<file path="config.mk">
export PLATFORM = asap7
export DESIGN_NAME = uart_tx_fifo
export DESIGN_NICKNAME = d
export VERILOG_FILES = /design/src/rtl/uart_tx_fifo.sv
export SDC_FILE = /design/constraint.sdc
export NUM_CORES = 1
export LEC_CHECK = 0
export BUFFER_PORTS_ARGS = -buffer_cell BUFx4_ASAP7_75t_R
export CELL_PAD_IN_SITES_DETAIL_PLACEMENT = 1
export CELL_PAD_IN_SITES_GLOBAL_PLACEMENT = 2
export CORE_MARGIN = 2.5
export CORE_UTILIZATION = 39
export CORNER = BC
export DETAILED_ROUTE_END_ITERATION = 6
export PLACE_DENSITY = 0.75
export RECOVER_POWER = 100
export SYNTH_ARGS = -nofsm -noshare
export SYNTH_HDL_FRONTEND = slang
export SYNTH_SLANG_ARGS = --single-unit
</file>
<file path="constraint.sdc">
# times in ps, capacitances in fF
create_clock -name clk -period 275 [get_ports clk]
set_input_delay 55 -clock clk [delete_from_list [all_inputs] [get_ports clk]]
set_output_delay 55 -clock clk [all_outputs]
set_load 1 [all_outputs]
</file>
<file path="src/rtl/uart_tx_fifo.sv">
`default_nettype none
// ============================================================================
// Module      : uart_tx_fifo
// Description : UART transmitter fed by a synchronous transmit FIFO.
//               Frame = start bit, DATA_BITS data bits (LSB first), optional
//               parity bit, STOP_BITS stop bits. Frames are sent
//               back-to-back while the FIFO holds words.
// Revision    : 1.0 - initial release
// ----------------------------------------------------------------------------
// Ports
//   clk        in   system clock, rising edge
//   rst_n      in   asynchronous active-low reset
//   s_data     in   word to transmit (DATA_BITS)
//   s_valid    in   s_data valid this cycle
//   s_ready    out  FIFO can accept a word (registered)
//   tx         out  serial line, idle high (registered)
//   busy       out  frame in progress or FIFO non-empty
//   fifo_count out  words waiting in the FIFO (frame in flight excluded)
// ============================================================================
module uart_tx_fifo #(
  parameter int CLK_HZ     = 100000000,
  parameter int BAUD       = 115200,
  parameter int DATA_BITS  = 8,
  parameter int PARITY     = 0,
  parameter int STOP_BITS  = 1,
  parameter int FIFO_DEPTH = 16
) (
  input  logic                          clk,
  input  logic                          rst_n,
  input  logic [DATA_BITS-1:0]          s_data,
  input  logic                          s_valid,
  output logic                          s_ready,
  output logic                          tx,
  output logic                          busy,
  output logic [$clog2(FIFO_DEPTH):0]   fifo_count
);

  localparam int c_div   = (CLK_HZ + BAUD / 2) / BAUD;
  localparam int c_cnt_w = (c_div > 1) ? $clog2(c_div) : 1;
  localparam int c_ptr_w = $clog2(FIFO_DEPTH);
  localparam int c_cw    = c_ptr_w + 1;

  localparam logic [c_cnt_w-1:0] c_div_m1    = c_cnt_w'(c_div - 1);
  localparam logic [3:0]         c_data_last = 4'(DATA_BITS - 1);
  localparam logic [3:0]         c_stop_last = 4'(STOP_BITS - 1);
  localparam logic [c_cw-1:0]    c_depth     = c_cw'(FIFO_DEPTH);
  localparam logic               c_odd       = (PARITY == 1);

  localparam logic [2:0] c_st_idle   = 3'd0;
  localparam logic [2:0] c_st_start  = 3'd1;
  localparam logic [2:0] c_st_data   = 3'd2;
  localparam logic [2:0] c_st_parity = 3'd3;
  localparam logic [2:0] c_st_stop   = 3'd4;

  // Elaboration-time parameter legality checks
  if (DATA_BITS < 5 || DATA_BITS > 9) begin : g_bad_data_bits
    $error("uart_tx_fifo: DATA_BITS must be 5..9");
  end
  if (PARITY < 0 || PARITY > 2) begin : g_bad_parity
    $error("uart_tx_fifo: PARITY must be 0, 1 or 2");
  end
  if (STOP_BITS != 1 && STOP_BITS != 2) begin : g_bad_stop_bits
    $error("uart_tx_fifo: STOP_BITS must be 1 or 2");
  end
  if (FIFO_DEPTH < 2 || (FIFO_DEPTH & (FIFO_DEPTH - 1)) != 0) begin : g_bad_depth
    $error("uart_tx_fifo: FIFO_DEPTH must be a power of two >= 2");
  end
  if (c_div < 1) begin : g_bad_div
    $error("uart_tx_fifo: BAUD too high for CLK_HZ");
  end

  logic [2:0]           r_state;
  logic [2:0]           w_state_nxt;
  logic [c_cnt_w-1:0]   r_baud;
  logic [3:0]           r_bit;
  logic [DATA_BITS-1:0] r_shift;
  logic                 r_par;
  logic                 r_tx;
  logic                 w_tx_nxt;
  logic                 r_busy;
  logic                 r_ready;
  logic [c_cw-1:0]      r_count;
  logic [c_cw-1:0]      w_count_nxt;
  logic [c_ptr_w-1:0]   r_wptr;
  logic [c_ptr_w-1:0]   r_rptr;
  logic [DATA_BITS-1:0] r_mem [FIFO_DEPTH];
  logic [DATA_BITS-1:0] w_head;
  logic                 w_tick;
  logic                 w_empty;
  logic                 w_push;
  logic                 w_pop;

  assign w_tick  = (r_baud == c_div_m1);
  assign w_empty = (r_count == '0);
  assign w_push  = s_valid & r_ready;
  assign w_head  = r_mem[r_rptr];

  // --------------------------------------------------------------------------
  // Frame FSM: state register
  // --------------------------------------------------------------------------
  always_ff @(posedge clk or negedge rst_n) begin
    if (!rst_n) r_state <= c_st_idle;
    else        r_state <= w_state_nxt;
  end

  // --------------------------------------------------------------------------
  // Frame FSM: next state and FIFO pop decision
  // --------------------------------------------------------------------------
  always_comb begin
    w_state_nxt = r_state;
    w_pop       = 1'b0;
    case (r_state)
      c_st_idle: begin
        if (!w_empty) begin
          w_pop       = 1'b1;
          w_state_nxt = c_st_start;
        end
      end
      c_st_start: begin
        if (w_tick) w_state_nxt = c_st_data;
      end
      c_st_data: begin
        if (w_tick && r_bit == c_data_last)
          w_state_nxt = (PARITY != 0) ? c_st_parity : c_st_stop;
      end
      c_st_parity: begin
        if (w_tick) w_state_nxt = c_st_stop;
      end
      c_st_stop: begin
        // Chaining straight into START keeps frames gap-free
        if (w_tick && r_bit == c_stop_last) begin
          if (!w_empty) begin
            w_pop       = 1'b1;
            w_state_nxt = c_st_start;
          end else begin
            w_state_nxt = c_st_idle;
          end
        end
      end
      default: w_state_nxt = c_st_idle;
    endcase
  end

  // --------------------------------------------------------------------------
  // Frame FSM: line level for the current state (registered below)
  // --------------------------------------------------------------------------
  always_comb begin
    w_tx_nxt = 1'b1;
    case (r_state)
      c_st_start:  w_tx_nxt = 1'b0;
      c_st_data:   w_tx_nxt = r_shift[0];
      c_st_parity: w_tx_nxt = r_par;
      default:     w_tx_nxt = 1'b1;
    endcase
  end

  // --------------------------------------------------------------------------
  // Baud/bit counters, shift register, parity and line register
  // --------------------------------------------------------------------------
  always_ff @(posedge clk or negedge rst_n) begin
    if (!rst_n) begin
      r_baud  <= '0;
      r_bit   <= '0;
      r_shift <= '0;
      r_par   <= 1'b0;
      r_tx    <= 1'b1;
      r_busy  <= 1'b0;
    end else begin
      r_tx   <= w_tx_nxt;
      r_busy <= (r_state != c_st_idle) || !w_empty;
      if (r_state == c_st_idle) begin
        r_baud <= '0;
        r_bit  <= '0;
      end else if (w_tick) begin
        r_baud <= '0;
        // bit index restarts whenever a new state begins
        r_bit  <= (w_state_nxt == r_state) ? r_bit + 4'd1 : 4'd0;
      end else begin
        r_baud <= r_baud + 1'b1;
      end
      if (w_pop) begin
        r_shift <= w_head;
        r_par   <= (^w_head) ^ c_odd;
      end else if (r_state == c_st_data && w_tick) begin
        r_shift <= r_shift >> 1;
      end
    end
  end

  // --------------------------------------------------------------------------
  // Transmit FIFO
  // --------------------------------------------------------------------------
  always_comb begin
    w_count_nxt = r_count;
    case ({w_push, w_pop})
      2'b10:   w_count_nxt = r_count + 1'b1;
      2'b01:   w_count_nxt = r_count - 1'b1;
      default: w_count_nxt = r_count;
    endcase
  end

  always_ff @(posedge clk or negedge rst_n) begin
    if (!rst_n) begin
      r_wptr  <= '0;
      r_rptr  <= '0;
      r_count <= '0;
      r_ready <= 1'b0;
    end else begin
      r_count <= w_count_nxt;
      r_ready <= (w_count_nxt < c_depth);
      if (w_push) r_wptr <= r_wptr + 1'b1;
      if (w_pop)  r_rptr <= r_rptr + 1'b1;
    end
  end

  // Storage needs no reset; pointers define what is valid
  always_ff @(posedge clk) begin
    if (w_push) r_mem[r_wptr] <= s_data;
  end

  assign s_ready    = r_ready;
  assign tx         = r_tx;
  assign busy       = r_busy;
  assign fifo_count = r_count;

endmodule
`default_nettype wire

</file>
==> results.txt, run 1 <==
status: finished, violations left
violated checks: negative setup slack
DR vias: 7902
Hold Path Class: primary input to async pin
Rel. slew slack: 54.10%
Max clock buf depth: 2
Reg clk slew, reported paths: 13 ps
fin crit share: 101.0%
First-pass DRT Iterations: 3
layout overhead on the synthesized area: 9.465%
routability cong.: 0.5524
critical path class: register to register
# nets final: 967
RSZ-0062 raised after global routing: true
n_diodes: 0
flop and latch count out of synthesis: 170
setup violators final: 1
synth unique cells: 40
M2 Wirelength: 1231 µm
Primary FF master, synth: DFFHQNx1
Mapped Cells: 898
most common cell after layout, fill and taps aside: DFFHQNx1
upper clock frequency limit: 3600 MHz
M4 wire len: 146 µm
CORE AREA: 304.2 µm²
number of buffers created by CTS: 17
I/O pin cnt: 19
H-tree Lvls: 4
dpl hpwl: 1912 µm
cell taking the most area after synthesis: DFFHQNx1
Area contributors post-synth: DFFHQNx1 (31%), DFFASRHQNx1 (13%), NAND2x1 (9.0%), AO21x1 (7.3%), OA21x2 (6.9%)
root buffer cell: BUFx4
asr flop ratio synth: 24.71%
final hold viol count: 0
final core utilization: 43.85%
drt via density: 7.216
drt wl/cell: 2.495 µm
routed wl M3: 1318 µm
Yosys warnings: 1
Worst EP required: 327 ps
layout cell share with drive strength beyond 1: 30.40%
PwrDens: 30630 nW/µm²
most frequent cells in the layout: DFFHQNx1 (128), NAND2x1 (126), AO21x1 (102)
Startpoint Class: register
Die ar.: 514.2 µm²
Design Power: 4086 µW
TritonCTS Sinks: 170
CP max stage cell: DFFASRHQNx1
Final ANT Viol Nets: 0
Total Routing Usage GR: 6.522%
critical path fanouts, max: 29
Slew Limit Fails: 0
Die Span X: 22.68 µm
Arr. time, crit path: 329 ps
Final Skew: 4.401 ps
Leak: 0.08098 µW
largest net degree at the start of global routing: 43
Peak VDD IR: 6.697 mV
CP peak stage delay: 50 ps
post-detailed-routing wire length: 2732 µm
vias in the first global route: 7367
crit end category: register
min setup slack post-route: -2.761 ps
Clock Latency Late Sink: 65 ps
sequential share of the synthesized area: 43.70%
GRT overflow: 0
Mean Syn Cell Area: 0.1357 µm²
IO Port Bufs: 18
Setup Buffers After CTS: 0
worst slew pin tran: 146.9 ps
Synth top area share: 30.63%
Initial Utilization: 40.05%
FP Rows: 64
DRC: 0
max cap viols: 0
min Tclk post-route: 277.8 ps
Mapped Area: 121.8 µm²
Die Y: 22.68 µm
initial DRC count: 180
CP dominant cell by count: OA211x2
TritonCTS clock tree: done
Cell Chain, Critical Path: BUFx4f -> NAND2x1 -> OA211x2 -> OR3x1 -> OA211x2 -> AO21x1 -> OA211x2 -> AOI211x1 -> OA31x2
wire length of the first global-routing pass: 4161 µm
-- cell usage after synthesis (8+ instances only) --
cell type,n
DFFHQNx1,128
NAND2x1,126
AO21x1,102
OA21x2,82
NOR2x1,71
INVx1,61
BUFx2,45
DFFASRHQNx1,42
OA211x2,39
AND2x2,37
AND3x1,21
OR3x1,19
OR2x2,14
XNOR2x2,14
OAI21x1,11
AO211x2,8
AOI21x1,8
BUFx3,8
-- flip-flops by register name, summed over array words and instances (netlist names) --
register	flops
busy	1
fifo_count	5
r_baud	10
r_bit	4
r_mem	128
r_par	1
r_rptr	4
r_shift	8
r_state	3
r_wptr	4
s_ready	1
tx	1
-- final timing paths --
check,from,to,slack [ps],depth (start not counted)
worst min-delay path,rst_n,r_baud[8],16,1
min in group clk,s_data[6],r_mem[4][6],23,2
worst max register to register,r_rptr[0],r_par,-3,9
max in group asynchronous,rst_n,tx,200,1
worst max-delay path,r_rptr[0],r_par,-3,9
worst min register to register,r_mem[12][4],r_mem[12][4],45,2
-- where the power goes --
group / internal [µW] / leakage, µW / switching [µW]
combinational: 801 / 0.0530 / 570
sequential: 1570 / 0.0234 / 311
clock: 473 / 0.00463 / 358
-- layout make-up --
cell class	count	area (µm²)
fill	1845	170.8
multi-input combinational	607	61.29
sequential	170	53.25
timing repair buffer	55	5.424
clock buffer	25	4.651
tap	128	3.732
inverter	62	2.756
tie	42	1.837
clock inverter	6	0.4374
-- per-layer routing --
layer / up-vias / GRT usage, % / share of wire, %
M7: - / 0 / 0
M6: 0 / 0 / 0
M5: 0 / 1.174 / 1.3
M4: 31 / 1.692 / 5.3
M3: 243 / 12.95 / 48
M2: 4517 / 15.70 / 45
M1: 3111 / - / -
-- logic make-up (layout without fill, tap and decap cells) --
| group | after synthesis | count (layout) | share of synthesized area (%) |
|---|---|---|---|
| AO/OA/AOI/OAI | 283 | 283 | 25.26 |
| XOR/XNOR | 15 | 15 | 1.974 |
| adder cells (fa/ha/maj) | 1 | 1 | 0.1675 |
| buffers and inverters | 120 | 148 | 6.162 |
| flip-flops | 170 | 170 | 43.70 |
| other | 1 | 42 | 0.03590 |
| AND/OR/NAND/NOR | 308 | 308 | 22.70 |
-- worst max-delay path: cells and delay by family (launching register included) --
| family | cells | cell delay [ps] |
|---|---|---|
| and+or+nand+nor | 2 | 30 |
| buffers and inverters | 1 | 28 |
| AOI/OAI and AO/OA | 6 | 141 |
| DFF | 1 | 50 |
-- through the flow --
stage	hold slack (ps)	setup TNS, ps	instances	setup WS [ps]	instance area (µm²)
2_1_floorplan	29.21	-0.4488	939	-0.2291	123.9
5_1_grt	16.44	-8.552	1095	-8.552	133.4
3_5_place_dp	44.59	0	1063	2.918	128.2
3_3_place_gp	44.67	0	1063	4.769	128.2
6_report	16.13	-2.761	1095	-2.761	133.4
4_1_cts	3.541	0	1094	1.558	133.3
-- what timing repair did --
action / in CTS / in global routing
resized for setup: 0 / 6
endpoints found under the setup margin: 0 / 1
hold buffers: 0 / 0
Note: power is estimated with default switching activity, not from simulation.
==> run 2, diff against run 1 <==
ABC_AREA = 1   (was unset)
PLACE_DENSITY = 0.76   (was 0.75)
==> run 2 against run 1 <==
  * The run now ends clean
  * Largest cell class unchanged
  * Hold slack worse by 1.4 ps
  * Register-to-register slack improved by 11 ps
  * Utilization shrank 0.096 points
  * Critical path depth grew 3
  * Sequential cell count is the same
  * Combinational power is 97% lower
  * Sequential power is 54% lower
  * Clock power rose by 15%
  * Final cell count up 8.2%
  * Setup slack gained 11 ps
==> results.txt, run 2 <==
status: complete, no violations
Arr. time, crit path: 316 ps (-14 ps)
I/O pin cnt: 19 (unchanged)
Reg clk slew, reported paths: 14 ps (about the same)
Compound-Gate Fraction of Synth Area: 22.98% (-2.3 points)
Die Y: 23.20 µm (+2.3%)
reg2reg end: r_par
synth unique cells: 36 (-10%)
crit end category: register
initial DRC count: 112 (-38%)
Startpoint Class: register
setup total negative slack: 0 ps (+2.761 ps)
IO Port Bufs: 18 (unchanged)
Synth top area share: 28.91% (-1.7 points)
largest family of logic cells by synthesized area: simple AND/OR/NAND/NOR gates
DR vias: 7912 (+0.13%)
Final Skew: 6.184 ps (+1.783 ps)
max cap viols: 0 (unchanged)
post-placement cell count: 1152 (+8.4%)
internal power: 1414 µW (-50%)
pre-CTS setup slack: 7.986 ps (+5.069 ps)
hold path endpoint: r_mem[4][3]
final hold viol count: 0 (unchanged)
Final Hold Slack: 14.72 ps (-1.411 ps)
PwrDens: 13140 nW/µm² (-57%)
Hold Path Class: primary input to register
cell taking the most area after synthesis: DFFHQNx1
Psw: 443.7 µW (-64%)
Clock Latency Late Sink: 67 ps (+2 ps)
worst r2r src: r_rptr[0]
R2R cell count: 12 (+3)
layout cell share with drive strength beyond 1: 21.75% (-8.7 points)
setup violators final: 0 (-1)
# nets final: 1052 (+8.8%)
root buffer cell: BUFx4
Worst EP required: 324 ps (-3 ps)
Die Span X: 23.20 µm (+2.3%)
Rel. slew slack: 52.72% (-1.4 points)
upper clock frequency limit: 3743 MHz (+4.0%)
Primary FF master, synth: DFFHQNx1
TritonCTS clock tree: done
largest reg by FF count: r_mem
R2R Setup Slk: 8 ps (+11 ps)
Initial Utilization: 39.93% (-0.12 points)
RSZ-0062 raised after global routing: false
Mapped Area: 129.1 µm² (+6.0%)
worst min-delay path startpoint: s_data[3]
Synth top cells by count: NAND2x1 (149), NOR2x1 (147), DFFHQNx1 (128)
xor/xnor share of the synthesized area: 2.439% (+0.46 points)
Final ANT Viol Nets: 0 (unchanged)
TritonCTS Sinks: 170 (unchanged)
Hold Path Depth: 2
clock share of power: 51.5% (+31 points)
H-tree Lvls: 4 (unchanged)
drt wl/cell: 2.122 µm (-15%)
largest net degree at the start of global routing: 43 (unchanged)
Peak VDD IR: 4.892 mV (-27%)
biggest regs: r_mem: 128 flops, r_baud: 10 flops, r_shift: 8 flops
n_diodes: 0 (unchanged)
routability cong.: 0.5450 (-1.3%)
Die ar.: 538.0 µm² (+4.6%)
fin crit share: 97.14% (-3.9 points)
count leader, synth: NAND2x1
number of buffers created by CTS: 17 (unchanged)
Max clock buf depth: 2 (unchanged)
most common cell after layout, fill and taps aside: NAND2x1
Mapped Cells: 974 (+8.5%)
GRT overflow: 0 (unchanged)
FP Rows: 66 (+3.1%)
flop and latch count out of synthesis: 170 (unchanged)
critical path class: register to register
min setup slack post-route: 7.862 ps (+10.62 ps)
post-detailed-routing wire length: 2514 µm (-8.0%)
dpl hpwl: 1787 µm (-6.6%)
min Tclk post-route: 267.1 ps (-10.62 ps)
combinational share of power: 2.3% (-31 points)
sequential share of the synthesized area: 41.24% (-2.5 points)
Total Routing Usage GR: 5.897% (-0.63 points)
wire length of the first global-routing pass: 4034 µm (-3.1%)
Yosys warnings: 1 (unchanged)
CORE AREA: 323.3 µm² (+6.3%)
asr flop ratio synth: 24.71% (unchanged)
vias in the first global route: 7579 (+2.9%)
critical path fanouts, max: 15 (-48%)
# fillers: 1992 (+8.0%)
fin cells: 1185 (+8.2%)
Adder-Cell Fraction of Synth Area: 0.1581% (-0.0094 points)
worst slew pin tran: 151.3 ps (+4.409 ps)
area share of and/or/nand/nor cells after synthesis: 25.80% (+3.1 points)
switch share: 23.88% (-6.5 points)
First-pass DRT Iterations: 4 (+1)
most frequent cells in the layout: NAND2x1 (149), NOR2x1 (148), DFFHQNx1 (128)
hold buffer count at cts: 0 (unchanged)
max reg flops: 128 (unchanged)
DRC: 0 (unchanged)
Slew Limit Fails: 0 (unchanged)
Area contributors post-synth: DFFHQNx1 (29%), DFFASRHQNx1 (12%), NAND2x1 (10%), NOR2x1 (10%), OA21x2 (7.4%)
layout overhead on the synthesized area: 9.553% (about the same)
drt via density: 6.677 (-7.5%)
Flop pwr share: 46.1% (about the same)
Leak: 0.09397 µW (+16%)
Mean Syn Cell Area: 0.1326 µm² (-2.3%)
-- run 2: cell count changes in the layout (fill, tap and decap cells not counted), moves of 22 or more --
| cell | change |
|---|---|
| NAND2x1 | +23 |
| INVx1 | +24 |
| AND2x2 | -22 |
| OAI21x1 | +54 |
| OA211x2 | -39 |
| NOR2x1 | +77 |
| AOI21x1 | +40 |
| AO21x1 | -44 |
-- run 2: what timing repair did --
| item | 4_1_cts | 5_1_grt |
|---|---|---|
| gates resized for setup | 0 | 1 |
| setup buffers | 0 | 1 |
| setup endpoints to repair | 0 | 1 |
-- run 2: cell type report --
type                    count  area (µm²)  area share, %
multi-input cells         663       66.28          46.86
flip-flops and latches    170       53.25          37.64
repair buffers             56       5.351          3.783
clock buffers              23       5.016          3.546
inverters                  90       4.199          2.968
well taps                 132       3.849          2.721
tie cells                  42       1.837          1.299
clock inverters             9       1.677          1.185
-- run 2: power groups by stage --
stage	combinational, µW	sequential, µW	clock, µW
after floorplan	26.7	886	0
after global placement	44.6	887	0
after detailed placement	44.6	887	0
after CTS	44.7	858	973
after global routing	46.6	857	998
final	43.3	857	958
-- run 2: per-layer routing --
layer | wire [µm] | global-route usage [%] | vias up | part of all wire (%)
M1 | - | - | 3214 | -
M2 | 1106 | 13.63 | 4525 | 44
M3 | 1279 | 12.20 | 146 | 51
M4 | 94 | 1.456 | 27 | 3.7
M5 | 33 | 1.150 | 0 | 1.3
M6 | 0 | 0 | 0 | 0
M7 | 0 | 0 | - | 0
-- run 2: critical path, stage by stage, from the launching register on --
cell and delay [ps]:
DFFASRHQNx1 43, BUFx6f 20, INVx8 15, BUFx12f 19, NOR2x1 11, OAI21x1 11
AOI21x1 11, OAI21x1 14, NAND2x1 15, XOR2x1 24, XOR2x1 21, XOR2x1 19
AOI21x1 9
-- run 2: cell families (layout without fill, tap and decap cells) --
family                   Yosys count  count (layout)
AO/OA/AOI/OAI                    278             278
other                              1              42
adder cells (fa/ha/maj)            1               1
flip-flops                       170             170
XOR/XNOR                          19              19
buffers and inverters            140             178
AND/OR/NAND/NOR                  365             365
-- run 2: per-stage QoR --
step                      utilization (%)  total power (µW)  cell area, µm²
after floorplan                         -             912.7           130.9
after global placement              41.73             931.1           134.9
final                               43.75              1858           141.5
after detailed placement            41.73             931.1           134.9
after global routing                43.75              1902           141.5
after CTS                           43.80              1876           141.6
-- run 2: worst max path at each step --
stage / endpoint / from / slack [ps] / cells after the start
final: r_par / r_rptr[0] / 8 / 12
after global routing: r_par / r_rptr[0] / 0.2 / 12
after detailed placement: r_par / r_rptr[1] / 8 / 10
after CTS: r_par / r_rptr[1] / 3 / 10
after floorplan: fifo_count[4] / r_baud[0] / 20 / 10
after global placement: r_par / r_rptr[1] / 12 / 10
